<file path="src/rtl/switch_pkg.sv">
// Shared types and defaults for the chiplet switch allocator.
// The per-output lock FSM encoding and ID widths live here.
package switch_pkg;

    localparam int SA_NUM_INPORTS  = 4;
    localparam int SA_NUM_OUTPORTS = 4;
    localparam int SA_NUM_VCS      = 2;

    localparam int PORT_ID_W = $clog2(SA_NUM_OUTPORTS);
    localparam int VC_ID_W   = $clog2(SA_NUM_VCS);

    typedef logic [PORT_ID_W-1:0] port_id_t;
    typedef logic [VC_ID_W-1:0]   vc_id_t;

    typedef enum logic {
        IDLE   = 1'b0,
        LOCKED = 1'b1
    } sa_state_e;

    // An index into n items needs at least one bit, even when n is 1.
    function automatic int id_width(input int n);
        return (n > 1) ? $clog2(n) : 1;
    endfunction

endpackage

</file>
<file path="src/rtl/switch_allocator_rr_arbiter.sv">
// Round-robin arbiter: picks the first set request at or above ptr,
// wrapping, and returns it as a one-hot grant plus an index.
module rr_arbiter
    import switch_pkg::*;
#(
    parameter  int N  = 4,
    localparam int IW = id_width(N)
) (
    input  logic [N-1:0]  req,
    input  logic [IW-1:0] ptr,
    output logic [N-1:0]  gnt,
    output logic [IW-1:0] idx,
    output logic          valid
);

    always_comb begin
        int            cand;
        logic [IW-1:0] cand_idx;
        // NOTE: every output gets a default before the search so that no
        // path through the loop leaves a value unassigned (no latches).
        gnt      = '0;
        idx      = '0;
        valid    = 1'b0;
        cand     = 0;
        cand_idx = '0;
        for (int k = 0; k < N; k++) begin
            cand     = (int'(ptr) + k) % N;
            cand_idx = IW'(cand);
            if (!valid && req[cand_idx]) begin
                valid         = 1'b1;
                gnt[cand_idx] = 1'b1;
                idx           = cand_idx;
            end
        end
    end

endmodule

</file>
<file path="src/rtl/switch_allocator.sv">
// Per-output round-robin switch allocator with wormhole locking.
// Grants are combinational; lock owner, VC and round-robin pointer are registered.
module switch_allocator
    import switch_pkg::*;
#(
    parameter  int NUM_INPORTS  = SA_NUM_INPORTS,
    parameter  int NUM_OUTPORTS = SA_NUM_OUTPORTS,
    parameter  int NUM_VCS      = SA_NUM_VCS,
    localparam int IW           = id_width(NUM_INPORTS),
    localparam int OW           = id_width(NUM_OUTPORTS),
    localparam int VW           = id_width(NUM_VCS)
) (
    input  logic                                  clk,
    input  logic                                  n_rst,
    input  logic [NUM_INPORTS-1:0]                req,
    input  logic [NUM_INPORTS-1:0][OW-1:0]        req_outport,
    input  logic [NUM_INPORTS-1:0][VW-1:0]        req_vc,
    input  logic [NUM_INPORTS-1:0]                req_tail,
    input  logic [NUM_OUTPORTS-1:0][NUM_VCS-1:0]  buffer_available,
    output logic [NUM_INPORTS-1:0]                grant,
    output logic [NUM_OUTPORTS-1:0]               xbar_valid,
    output logic [NUM_OUTPORTS-1:0][IW-1:0]       xbar_sel,
    output logic [NUM_OUTPORTS-1:0][NUM_VCS-1:0]  packet_sent
);

    sa_state_e     state_q    [NUM_OUTPORTS];
    sa_state_e     state_d    [NUM_OUTPORTS];
    logic [IW-1:0] owner_q    [NUM_OUTPORTS];
    logic [IW-1:0] owner_d    [NUM_OUTPORTS];
    logic [VW-1:0] owner_vc_q [NUM_OUTPORTS];
    logic [VW-1:0] owner_vc_d [NUM_OUTPORTS];
    logic [IW-1:0] rr_ptr_q   [NUM_OUTPORTS];
    logic [IW-1:0] rr_ptr_d   [NUM_OUTPORTS];

    logic [NUM_INPORTS-1:0] elig      [NUM_OUTPORTS];
    logic [NUM_INPORTS-1:0] arb_gnt   [NUM_OUTPORTS];
    logic [IW-1:0]          arb_idx   [NUM_OUTPORTS];
    logic                   arb_valid [NUM_OUTPORTS];

    logic                   out_valid [NUM_OUTPORTS];
    logic [IW-1:0]          out_sel   [NUM_OUTPORTS];
    logic [VW-1:0]          out_vc    [NUM_OUTPORTS];
    logic [NUM_INPORTS-1:0] gnt_any;

    // An out-of-range req_outport never equals a real output index.
    always_comb begin
        for (int o = 0; o < NUM_OUTPORTS; o++) begin
            for (int i = 0; i < NUM_INPORTS; i++) begin
                elig[o][i] = req[i]
                          && (int'(req_outport[i]) == o)
                          && buffer_available[o][req_vc[i]];
            end
        end
    end

    for (genvar o = 0; o < NUM_OUTPORTS; o++) begin : g_arb
        rr_arbiter #(
            .N (NUM_INPORTS)
        ) u_arb (
            .req   (elig[o]),
            .ptr   (rr_ptr_q[o]),
            .gnt   (arb_gnt[o]),
            .idx   (arb_idx[o]),
            .valid (arb_valid[o])
        );
    end

    always_comb begin
        gnt_any = '0;
        for (int o = 0; o < NUM_OUTPORTS; o++) begin
            state_d[o]    = state_q[o];
            owner_d[o]    = owner_q[o];
            owner_vc_d[o] = owner_vc_q[o];
            rr_ptr_d[o]   = rr_ptr_q[o];
            out_valid[o]  = 1'b0;
            out_sel[o]    = '0;
            out_vc[o]     = '0;

            unique case (state_q[o])
                IDLE: begin
                    if (arb_valid[o]) begin
                        out_valid[o] = 1'b1;
                        out_sel[o]   = arb_idx[o];
                        out_vc[o]    = req_vc[arb_idx[o]];
                        gnt_any      = gnt_any | arb_gnt[o];
                        if (!req_tail[arb_idx[o]]) begin
                            state_d[o]    = LOCKED;
                            owner_d[o]    = arb_idx[o];
                            owner_vc_d[o] = req_vc[arb_idx[o]];
                        end
                        rr_ptr_d[o] = (int'(arb_idx[o]) == NUM_INPORTS - 1)
                                    ? '0 : arb_idx[o] + IW'(1);
                    end
                end
                LOCKED: begin
                    // The owner keeps the output even while stalled; its own
                    // outport/VC fields are not consulted mid-packet.
                    if (req[owner_q[o]] && buffer_available[o][owner_vc_q[o]]) begin
                        out_valid[o]        = 1'b1;
                        out_sel[o]          = owner_q[o];
                        out_vc[o]           = owner_vc_q[o];
                        gnt_any[owner_q[o]] = 1'b1;
                        if (req_tail[owner_q[o]]) begin
                            state_d[o] = IDLE;
                        end
                    end
                end
                default: state_d[o] = IDLE;
            endcase
        end
    end

    // Outputs are held quiet for the whole time reset is asserted.
    always_comb begin
        grant = n_rst ? gnt_any : '0;
        for (int o = 0; o < NUM_OUTPORTS; o++) begin
            xbar_valid[o] = n_rst && out_valid[o];
            xbar_sel[o]   = n_rst ? out_sel[o] : '0;
            for (int v = 0; v < NUM_VCS; v++) begin
                packet_sent[o][v] = n_rst && out_valid[o] && (int'(out_vc[o]) == v);
            end
        end
    end

    always_ff @(posedge clk or negedge n_rst) begin
        if (!n_rst) begin
            for (int o = 0; o < NUM_OUTPORTS; o++) begin
                state_q[o]    <= IDLE;
                owner_q[o]    <= '0;
                owner_vc_q[o] <= '0;
                rr_ptr_q[o]   <= '0;
            end
        end else begin
            // NOTE: state registers use non-blocking assignments so every
            // output's update sees the same pre-edge values.
            for (int o = 0; o < NUM_OUTPORTS; o++) begin
                state_q[o]    <= state_d[o];
                owner_q[o]    <= owner_d[o];
                owner_vc_q[o] <= owner_vc_d[o];
                rr_ptr_q[o]   <= rr_ptr_d[o];
            end
        end
    end

endmodule

</file>
<file path="config.mk">
export PLATFORM = asap7
export DESIGN_NAME = switch_allocator
export DESIGN_NICKNAME = d
export VERILOG_FILES = /design/src/rtl/switch_pkg.sv /design/src/rtl/switch_allocator_rr_arbiter.sv /design/src/rtl/switch_allocator.sv
export SDC_FILE = /design/constraint.sdc
export NUM_CORES = 1
export LEC_CHECK = 0
export BUFFER_PORTS_ARGS = -buffer_cell BUFx2_ASAP7_75t_R
export CAP_MARGIN = 20
export CORE_AREA = 1 1 13.1 13.3
export CORNER = TC
export CTS_BUF_LIST = BUFx2_ASAP7_75t_R
export DETAILED_ROUTE_END_ITERATION = 10
export DIE_AREA = 0 0 14.1 14.3
export HOLD_SLACK_MARGIN = 12.0
export PLACE_DENSITY = 0.6
export SYNTH_ARGS = -nofsm -noshare
export SYNTH_HDL_FRONTEND = slang
export SYNTH_SLANG_ARGS = --single-unit
</file>
<file path="constraint.sdc">
# times in ps, capacitances in fF
create_clock -name clk -period 980 [get_ports clk]
set_clock_uncertainty 20 [all_clocks]
set_input_delay 147 -clock clk [delete_from_list [all_inputs] [get_ports clk]]
set_output_delay 147 -clock clk [all_outputs]
set_load 2 [all_outputs]
</file>
# After elaboration in Yosys (flattened, before gate mapping)
# Cells that the tools add are included.
# classes
n_addsub,16
order_cmp,52
n_eq_ne,16
muxes,269
bitwise_logic,30
reduce_logical,104
# ops
operator,n
2-to-1 mux 1 bit,140
2-to-1 mux 4 bit,25
logical AND 1 bit,80
"less-than comparator 2 x 3 -> 1 bit, second input constant",24
OR 4 bit,18
binary-select mux 1 bit (select 2 bit),32
2-to-1 mux 2 bit,32
demux 1 bit (select 2 bit),20
">= comparator 2 x 1 -> 1 bit, second input constant",20
one-hot mux 4 bit (2 select lines),4
one-hot mux 1 bit (2 select lines),12
"adder 2 x 1 -> 2 bit, second input constant",8
"adder 2 bit, second input constant",8
"== test 2 x 1 -> 1 bit, second input constant",8
"== test 2 bit, second input constant",8
"less-than comparator 1 x 2 -> 1 bit, second input constant",8
one-hot mux 2 bit (2 select lines),4
logical NOT 1 bit,12
inverter 1 bit,12
AND reduction 3 bit,4
logical NOT 2 bit,4
AND reduction 2 bit,4
# totals
regBits,24
in_bits,30
output_inout_bits,24
elab_cells,503

# Longest topological paths before layout
# Gate-level depths: netlist of run 1.
# depth
depth_word,27
mapped_depth,10
depth_no_buf,8

# Hierarchy
# A second synthesis of run 1 with hierarchy kept.
# hier_totals
cells_unflattened,491
hier_area_um2,54.733
# modules_own_cells
module,n_inst,cells_each,area_each_um2
switch_allocator,1,371,41.320
rr_arbiter at g_arb[0].u_arb ...,3,29,3.237
rr_arbiter at g_arb[3].u_arb,1,33,3.703

# Worst setup path after synthesis of run 1
# OpenSTA, ideal clock, no wires.
# synth_path
kind,input to output
start,in req_vc[3] (netlist bit)
end,out packet_sent[5] (netlist bit)
arrival_time_ps,432.7
required_time_ps,813.0
slack_ps,380.3
stages,9
n_path_buf,1
path_cell_list,BUFx4f > INVx1 > AO21x1 > NAND2x1 > AOI221x1 > OA211x2 > OR4x1 > AO32x1 > AND2x2
# synth_rtl
element,line,rtl
start: declaration,switch_allocator.sv:17,"input logic [NUM_INPORTS-1:0][VW-1:0] req_vc,"
end: declaration,switch_allocator.sv:23,output logic [NUM_OUTPORTS-1:0][NUM_VCS-1:0] packet_sent

==> metrics.md, run 1 <==
| Metric | Value |
|---|---|
| H-tree Lvls | 1 |
| Status | completed |
| # IOs | 54 |
| Final Setup Violations | 0 |
| Postcts setup bufs | 0 |
| ANT cells | 0 |
| Yosys warns | 1 |
| Crit path DAT | 517 ps |
| Site row count | 45 |
| Post-Syn Area per Cell | 0.110 sq um |
| CTS Sinks | 24 |
| Via count of the routed design | 5492 |
| Final worst-path cycle share | 69.7% |
| Routability cong. | 0.634 |
| CP Launch Type | flop |
| Worst EP required | 813 ps |
| Residual DRC | 0 |
| Die area | 202 sq um |
| Layout cell share with drive strength beyond 1 | 35.1% |
| Nature of the critical path endpoint | primary output |
| Maximum Capacitance Violations | 0 |
| Worst-Skew Late Latency | 53 ps |
| RSZ-0062 raised after global routing | no |
| Sequential cell area fraction in the yosys report | 16.0% |
| GRT overflow | 0 |
| Clock Tree Buf Depth | 2 |
| Cts bufs inserted | 3 |
| Largest net degree at the start of global routing | 45 |
| TritonCTS clock tree | built |
| CTS Root Cell | BUFx2 |
| Post-Route Utilization | 42.7% |
| Peak Freq | 1460 MHz |
| Maximum vdd drop | 0.629 mV |
| Lkg Pwr | 50.5 nW |
| Minimum clock period | 684 ps |
| Yosys cell types | 41 |
| Hold Violations, Final | 0 |
| Starting Density | 38.8% |
| DRT iter0 DRCs | 178 |
| NumNets Final | 602 |
| Die Wd | 14.1 um |
| First-pass GRT wire length | 2.52 mm |
| Clock transition at path regs | 46 ps |
| Setup Crit Path Kind | flop to primary output |
| Post-synthesis cell count | 516 |
| Routed WL per cell | 2.55 um |
| Relative slew slack | 41.7% |
| Fin Hold WS | 54.1 ps |
| Vias in the first global route | 4642 |
| Fraction of registers with async set/reset | 100% |
| TNS Setup | 0 ps |
| Synthesized area | 56.8 sq um |
| Post-DP HPWL | 1.35 mm |
| Routed wl M4 | 182 um |
| Worst slew pin tran | 187 ps |
| P per Cell Area | 3850 mW/mm^2 |
| Port Buffers | 53 |
| Routed WL | 1.69 mm |
| Final antenna-violating net count | 0 |
| Die Y | 14.3 um |
| CTS Hold Bufs | 0 |
| Min-Delay Path Class | flop to flop |
| Wl on M2 | 644 um |
| # resized after CTS | 0 |
| DR WL M3 | 823 um |
| Area Growth Syn to Fin | 10.0% |
| Drt first pass iters | 4 |
| Vias per cell | 8.32 |
| Core area | 146 sq um |
| Worst-path maximum fanout | 11 |
| Flops & latches, synth | 24 |
| GRT Util Overall | 9.87% |
| Most used DFF post-synth | DFFASRHQNx1 |
| Fin. max-slew vios | 0 |
[registers in the layout, summed over array words and instances (netlist names)]
register and count:
owner_vc_q 4, state_q 4, owner_q 8, rr_ptr_q 8
[placed cells by master (no fill, tap or decap), drive strengths merged, types with 8 or more instances in the layout]
master / Yosys / final
OR3: 26 / 26
OR2: 9 / 9
AND2: 54 / 54
NOR2: 14 / 14
NAND2: 54 / 54
OR4: 11 / 11
OA21: 30 / 30
AO21: 49 / 49
AND4: 10 / 10
BUF: 25 / 56
AO22: 9 / 9
INV: 46 / 46
OAI21: 11 / 11
TIEHI: 1 / 24
AO32: 8 / 8
DFFASRHQN: 24 / 24
AOI22: 8 / 8
AND3: 37 / 37
AOI21: 20 / 20
OA211: 30 / 30
[path summary, 6_finish.rpt]
path | start | end | cells after the start | slack (ps)
max | rr_ptr_q[3] | packet_sent[5] | 9 | 296
min | rr_ptr_q[6] | rr_ptr_q[6] | 1 | 54
max reg2reg | rr_ptr_q[3] | owner_vc_q[1] | 8 | 520
min reg2reg | rr_ptr_q[6] | rr_ptr_q[6] | 1 | 54
max in group asynchronous | n_rst | owner_q[1] | 1 | 796
min in group asynchronous | n_rst | owner_q[6] | 1 | 101
[area by class of cell]
class                           instances  area [sq um]
Clock buffer                            3         0.219
Fill cell                             794          83.8
Sequential cell                        24          9.10
Inverter                               46          2.04
Multi-Input combinational cell        420          43.6
Tap cell                               90          2.62
Tie cell                               24          1.05
Timing Repair Buffer                   53          3.86
[power breakdown]
part / total (mW) / leakage [nW] / switching (mW) / internal (mW)
clock network: 0.0128 / 0.205 / 0.00956 / 0.00322
logic: 0.144 / 46.0 / 0.0723 / 0.0719
registers: 0.0838 / 4.27 / 0.0348 / 0.0490
total: 0.241 / 50.5 / 0.117 / 0.124
[routing by layer]
layer	global-route usage, %	part of all wire, %	vias to the layer above
M1	-	-	1997
M2	24.4	38	3053
M3	19.6	49	411
M4	1.74	11	31
M5	1.90	2.1	0
M6	0	0	0
M7	0	0	-
[critical path: stages, from the launching register on]
cell and delay, ps:
DFFASRHQNx1 107, INVx1 55, AND4x1 45, AO211x2 32
AOI221x1 38, OA211x2 60, OR4x1 41, AO32x1 37
AND2x2 22, BUFx2 22
[stage by stage]
stage | setup WS, ps | power [mW] | cells | cell area, sq um
after floorplan | 380 | 0.204 | 539 | 57.8
after global placement | 312 | 0.226 | 657 | 62.3
after detailed placement | 306 | 0.227 | 657 | 62.3
after CTS | 299 | 0.239 | 660 | 62.5
after global routing | 281 | 0.250 | 660 | 62.5
final | 296 | 0.241 | 660 | 62.5
[logic make-up after synthesis]
family                 count (synthesis)  share of synthesized area, %
AO/OA/AOI/OAI                        199                          41.6
XOR/XNOR                               1                         0.282
buffers and inverters                 71                          7.13
flip-flops                            24                          16.0
other                                  1                        0.0770
AND/OR/NAND/NOR                      220                          34.9
[cell usage after synthesis (all sizes together) (8+ instances only)]
library cell / instances / area share, %
INV: 46 / 3.6
OR3: 26 / 4.0
OR2: 9 / 1.4
AO21: 49 / 7.5
AOI21: 20 / 4.1
OA211: 30 / 6.2
AO22: 9 / 2.1
AOI22: 8 / 2.1
AO32: 8 / 1.6
BUF: 25 / 3.5
AND4: 10 / 1.8
AND3: 37 / 5.7
DFFASRHQN: 24 / 16
NOR2: 14 / 2.2
OAI21: 11 / 2.3
OA21: 30 / 5.4
OR4: 11 / 2.0
AND2: 54 / 8.3
NAND2: 54 / 8.3
Power figures use the tool's default switching activity.
==> inputs of run 2 (changes only) <==
ABC_AREA = 1   (was not set)
CORE_AREA = 1 1 14.5 14.7   (was 1 1 13.1 13.3)
DIE_AREA = 0 0 15.5 15.7   (was 0 0 14.1 14.3)
PLACE_DENSITY = 0.62   (was 0.6)
clock period = 620 ps   (was 980 ps; I/O delays follow)
==> run 2 against run 1 <==
Critical path depth rose by 6. Clock-buffer cell count is the same. Final area rose by 25%. Cell count rose by 27%. Hold slack worse by 21 ps. Routed wire length up 4.9%. Register-to-register slack lost 390 ps. Core utilization grew 0.18 points. Synthesized area grew 25%. Critical path type unchanged.
==> metrics.md, run 2 <==
| Metric | Value |
|---|---|
| Status | completed |
| Compound-cell area share of the yosys netlist | 36.7% (-5.0 points) |
| Fill count | 1033 (+30%) |
| Min-Delay Path Class | input pin to async pin |
| Final antenna-violating net count | 0 (unchanged) |
| Yosys cell types | 37 (-9.8%) |
| Post-Syn Area per Cell | 0.108 sq um (-2.1%) |
| CTS Sinks | 24 (unchanged) |
| Largest net degree at the start of global routing | 30 (-33%) |
| GRT Util Overall | 8.85% (-1.0 points) |
| Maximum Capacitance Violations | 0 (unchanged) |
| Residual DRC | 0 (unchanged) |
| Starting Density | 39.1% (+0.23 points) |
| M2 usage | 21.0% (-3.4 points) |
| # IOs | 54 (unchanged) |
| Clock transition at path regs | 54 ps (+7 ps) |
| Yosys warns | 1 (unchanged) |
| Minimum clock period | 601 ps |
| Cts bufs inserted | 3 (unchanged) |
| Biggest registers after layout | owner_q: 8 flops, rr_ptr_q: 8 flops |
| Clock Tree Buf Depth | 2 (unchanged) |
| Routability cong. | 0.615 (-3.0%) |
| Die area | 243 sq um (+21%) |
| Worst EP required | 507 ps (-306 ps) |
| Nature of the critical path endpoint | primary output |
| Worst-path maximum fanout | 9 (-2) |
| Area Growth Syn to Fin | 9.83% |
| Post-Layout Cell Count | 837 (+27%) |
| Via count of the routed design | 5984 (+9.0%) |
| Simple-gate area share of the yosys netlist | 38.5% (+3.7 points) |
| Post-synthesis cell count | 658 (+28%) |
| Fin. max-slew vios | 0 (unchanged) |
| Leading cell type in the layout, fill and taps excluded | INVx1 |
| Post-Route Utilization | 42.9% (+0.18 points) |
| Vias per cell | 7.15 (-14%) |
| Fraction of registers with async set/reset | 100% (unchanged) |
| Post-synth top area cell | OAI21x1 |
| Adder-cell share of the synthesized area | 0% (unchanged) |
| Synthesized area | 70.9 sq um (+25%) |
| Die Y | 15.7 um (+9.8%) |
| Crit path from | rr_ptr_q[6] |
| Worst slew pin tran | 148 ps (-38.7 ps) |
| Flops & latches, synth | 24 (unchanged) |
| First-pass GRT wire length | 2.75 mm (+9.1%) |
| Peak Freq | 1660 MHz |
| DRT iter0 DRCs | 94 (-47%) |
| Post-synth top area share | 14.6% (-1.4 points) |
| CP Launch Type | flop |
| Routed WL | 1.77 mm (+4.9%) |
| Hold Violations, Final | 0 (unchanged) |
| Die Wd | 15.5 um (+9.9%) |
| Relative slew slack | 53.8% (+12 points) |
| H-tree Lvls | 1 (unchanged) |
| Grt peak-use layer | M2 |
| Crit path DAT | 488 ps (-28 ps) |
| CTS Root Cell | BUFx2 |
| Sequential cell area fraction in the yosys report | 12.8% (-3.2 points) |
| Post-DP HPWL | 1.51 mm (+12%) |
| Multi-input gate area in the final layout | 53.5 sq um (+23%) |
| Site row count | 50 (+11%) |
| Final worst-path cycle share | 97.0% |
| TritonCTS clock tree | built |
| Vias in the first global route | 5338 (+15%) |
| Core area | 182 sq um (+24%) |
| Ranking of synthesized cells by area | OAI21x1, DFFASRHQNx1, AOI21x1, NAND2x1, NOR2x1 |
| Setup Crit Path Kind | flop to primary output |
| M3 GRT Util | 18.1% (-1.5 points) |
| # placed instances | 829 (+26%) |
| Pre-CTS WS | 42.6 ps (-263 ps) |
| GRT overflow | 0 (unchanged) |
| NumNets Final | 768 (+28%) |
| Most frequent cell after synthesis | INVx1 |
| Most used DFF post-synth | DFFASRHQNx1 |
| ANT cells | 0 (unchanged) |
| Routed WL per cell | 2.11 um (-17%) |
| Commonest cells in the netlist | INVx1, OAI21x1, NAND2x1 |
| M4 Usage GRT | 1.57% (-0.17 points) |
| Final Setup Violations | 0 (unchanged) |
| Final worst setup slack | 18.9 ps (-278 ps) |
| Largest family of logic cells by synthesized area | simple AND/OR/NAND/NOR gates |
| Most frequent cells in the layout | INVx1, OAI21x1, NAND2x1 |
| Drt first pass iters | 4 (unchanged) |
| Layout cell share with drive strength beyond 1 | 26.3% (-8.8 points) |
| Worst-Skew Late Latency | 58 ps (+4 ps) |
| Seq. cell area | 9.10 sq um (unchanged) |
| XOR/XNOR Fraction of Synth Area | 0.226% (-0.056 points) |
| RR Startpoint | rr_ptr_q[6] |
| Port Buffers | 53 (unchanged) |
## run 2: changes by cell type after synthesis, moves of 15 or more
cell     before  now
OA211x2      30    3
NAND2x1      54   75
AO21x1       49   31
INVx1        44   94
NAND2x2       0   16
AND3x1       37   21
NOR2x1       14   55
AOI21x1      20   68
AND2x2       54   36
NOR2x2        0   15
OAI21x1      11   89
BUFx2        20    3
## run 2: logic make-up after synthesis
| kind of cell | count (synthesis) |
|---|---|
| AO/OA/AOI/OAI | 228 |
| XOR/XNOR | 1 |
| buffers and inverters | 133 |
| flip-flops | 24 |
| other | 1 |
| AND/OR/NAND/NOR | 271 |
## run 2: timing repair
action                                  CTS  global route
setup buffers                             0             4
gates resized for setup                   0             1
endpoints found under the setup margin    0             5
hold buffers                              0             0
## run 2: metrics by stage
| stage | instance area, sq um | setup TNS [ps] | hold WS, ps |
|---|---|---|---|
| 6_report | 77.9 | 0 | 33.3 |
| 5_1_grt | 77.9 | -0.200 | 34.7 |
| 4_1_cts | 77.5 | 0 | 35.8 |
| 3_5_place_dp | 77.2 | 0 | 44.0 |
| 3_3_place_gp | 77.2 | 0 | 43.9 |
| 2_1_floorplan | 71.9 | 0 | 41.0 |
## run 2: final cells by class
cell class	count	area share [%]
clock buffer	3	0.281
clock inverter	1	0.0936
inverter	117	7.45
multi-input combinational	500	68.7
sequential	24	11.7
tap	100	3.74
tie	24	1.35
timing repair buffer	68	6.72
## run 2: final timing paths
kind	to	slack [ps]	depth (start not counted)
max reg2reg	owner_q[7]	133	17
max	grant[1]	19	15
min reg2reg	owner_q[3]	43	1
max in group asynchronous	rr_ptr_q[4]	517	2
min in group clk	owner_q[3]	43	1
min	owner_vc_q[3]	33	2
## run 2: layer usage
metal	vias to the layer above	routed length, um
M1	2308	-
M2	3282	683
M3	339	858
M4	55	164
M5	0	61
M6	0	0
M7	-	0
## run 2: critical path, cell delays in order (launching register included)
cell	delay, ps
DFFASRHQNx1	81
BUFx3	38
NOR2x1	25
NOR2x2	22
INVx2	17
AOI21x1	16
INVx2	13
NAND2x2	16
NAND2x2	18
NOR2x1	17
OAI21x1	45
NOR2x1	31
INVx1	19
OA21x2	28
AOI21x1	11
BUFx2	29
Power of run 2 is left out: the tool's default activity adds up to more than one toggle a clock period on the data nets, which glitch-free logic cannot reach.
==> inputs of run 3 (changes only) <==
CORE_AREA = 1 1 17.1 17.3   (was 1 1 14.5 14.7)
DIE_AREA = 0 0 18.1 18.3   (was 0 0 15.5 15.7)
PLACE_DENSITY = 0.48   (was 0.62)
==> run 3 against run 2 <==
Core utilization is 13 points lower. Sequential share of layout area is 0.10 points lower. Non-clock buffer count stayed put. Critical path depth stayed put. Final area is 0.86% higher. Die area is 36% higher. Clock-buffer cell count stayed put. Worst setup slack better by 7.3 ps. Global-route usage is 1.8 points lower. Fmax is 1.2% higher. Critical endpoint is now grant[2].
==> metrics.md, run 3 (synthesis gave the netlist of run 2 again) <==
| Metric | Value |
|---|---|
| Status | completed |
| Crit-path cells | BUFx3 > NOR2x1 > NOR2x2 > INVx2 > AOI21x1 > INVx2 > NAND2x2 > NAND2x2 > NOR2x1 > OAI21x1 > BUFx3 > AND3x1 > NOR3x1 > AOI21x1 > BUFx2 |
| NumNets Final | 768 (unchanged) |
| Area Growth Syn to Fin | 10.8% |
| Nature of the critical path endpoint | primary output |
| ANT cells | 0 (unchanged) |
| Routability cong. | 0.585 (-4.8%) |
| Starting Density | 27.3% (-12 points) |
| Final antenna-violating net count | 0 (unchanged) |
| Worst reg2reg path depth | 17 (unchanged) |
| Clock Tree Buf Depth | 2 (unchanged) |
| CP bufs+invs | 5 (unchanged) |
| TNS Setup | 0 ps (unchanged) |
| GRT Util Overall | 7.02% (-1.8 points) |
| Fin. max-slew vios | 0 (unchanged) |
| Die Wd | 18.1 um (+17%) |
| Postcts setup bufs | 1 (+1) |
| Hold Violations, Final | 0 (unchanged) |
| Die Y | 18.3 um (+17%) |
| Via count of the routed design | 5814 (-2.8%) |
| Peak Freq | 1680 MHz (+1.2%) |
| Most frequent cells in the layout | INVx1, OAI21x1, NAND2x1 |
| Routed WL per cell | 2.26 um (+7.1%) |
| CP peak stage delay | 81 ps (about the same) |
| Worst EP required | 507 ps (about the same) |
| Relative slew slack | 52.1% (-1.6 points) |
| Core area | 260 sq um (+43%) |
| Post-DP HPWL | 1.64 mm (+8.8%) |
| RSZ-0062 raised after global routing | no |
| Cts bufs inserted | 3 (unchanged) |
| Final worst-path cycle share | 95.8% (-1.2 points) |
| Die area | 331 sq um (+36%) |
| # resized after CTS | 0 (unchanged) |
| Minimum clock period | 594 ps (-7.34 ps) |
| Leading cell type in the layout, fill and taps excluded | INVx1 |
| # IOs | 54 (unchanged) |
| Layout cell share with drive strength beyond 1 | 26.2% (-0.14 points) |
| H-tree Lvls | 1 (unchanged) |
| Worst path top cell family by delay | simple AND/OR/NAND/NOR gates |
| DRT iter0 DRCs | 79 (-16%) |
| Worst-Skew Late Latency | 55 ps (-2 ps) |
| Port Buffers | 53 (unchanged) |
| Setup Crit Path Kind | flop to primary output |
| Worst-path maximum fanout | 8 (-1) |
| CTS Hold Bufs | 0 (unchanged) |
| Post-Route Utilization | 30.2% (-13 points) |
| Seq. cell area | 9.10 sq um (unchanged) |
| CTS Root Cell | BUFx2 |
| Largest net degree at the start of global routing | 30 (unchanged) |
| Maximum Capacitance Violations | 0 (unchanged) |
| Crit-path slowest cell | DFFASRHQNx1 |
| Min-Delay Path Class | input pin to async pin |
| Worst slew pin tran | 153 ps (+5.21 ps) |
| First-pass GRT wire length | 2.91 mm (+5.8%) |
| Fill count | 1340 (+30%) |
| Site row count | 60 (+20%) |
| Residual DRC | 0 (unchanged) |
| Fin Hold WS | 37.0 ps (+3.75 ps) |
| Biggest registers after layout | owner_q: 8 flops, rr_ptr_q: 8 flops |
| TritonCTS clock tree | built |
| Final Setup Violations | 0 (unchanged) |
| RR Endpoint | owner_q[7] |
| Clock transition at path regs | 50 ps (-3 ps) |
| Vias per cell | 6.78 (-5.1%) |
| CP Launch Type | flop |
| GRT overflow | 0 (unchanged) |
| Crit path DAT | 481 ps (-7 ps) |
| Drt first pass iters | 3 (-1) |
| Vias in the first global route | 5185 (-2.9%) |
| Multi-input gate area in the final layout | 53.5 sq um (unchanged) |
| RR Startpoint | rr_ptr_q[6] |
| R2R setup slack | 142 ps (+9 ps) |
| Routed WL | 1.94 mm (+9.6%) |
| CTS Sinks | 24 (unchanged) |
[run 3: changes by cell type in the layout (fill, tap and decap cells not counted)]
cell,previous run,this run
INVx1,93,94
INVx3,3,2
BUFx3,14,12
BUFx6f,1,3
[run 3: worst max path at each step]
stage                      from        endpoint  slack, ps  cells past startpoint
detailed placement    req_vc[0]  packet_sent[2]         41                     14
CTS                 rr_ptr_q[3]        grant[1]         16                     15
floorplan             req_vc[1]  packet_sent[2]        120                     13
finish              rr_ptr_q[6]        grant[2]         26                     15
global route        rr_ptr_q[6]        grant[2]          7                     15
global placement      req_vc[3]        grant[1]         42                     16
[run 3: routing by layer]
layer,up-vias,global-route usage [%],wire length (um)
M7,-,0,0
M6,0,0,0
M5,0,1.07,32
M4,33,1.16,137
M3,262,14.2,955
M2,3211,17.6,812
M1,2308,-,-
[run 3: layout make-up]
cell class / count / area share (%)
Clock inverter: 1 / 0.0742
Multi-Input combinational cell: 500 / 68.1
Sequential cell: 24 / 11.6
Clock buffer: 3 / 0.278
Timing Repair Buffer: 68 / 6.81
Tap cell: 120 / 4.45
Inverter: 117 / 7.37
Tie cell: 24 / 1.34
[run 3: through the flow]
stage / std cells / area (sq um) / setup WS [ps]
2_1_floorplan: 681 / 71.9 / 120
3_3_place_gp: 851 / 78.0 / 41.7
3_5_place_dp: 851 / 78.0 / 40.9
4_1_cts: 856 / 78.4 / 16.0
5_1_grt: 857 / 78.6 / 6.70
6_report: 857 / 78.6 / 26.2
Power of run 3 is left out for the same reason.
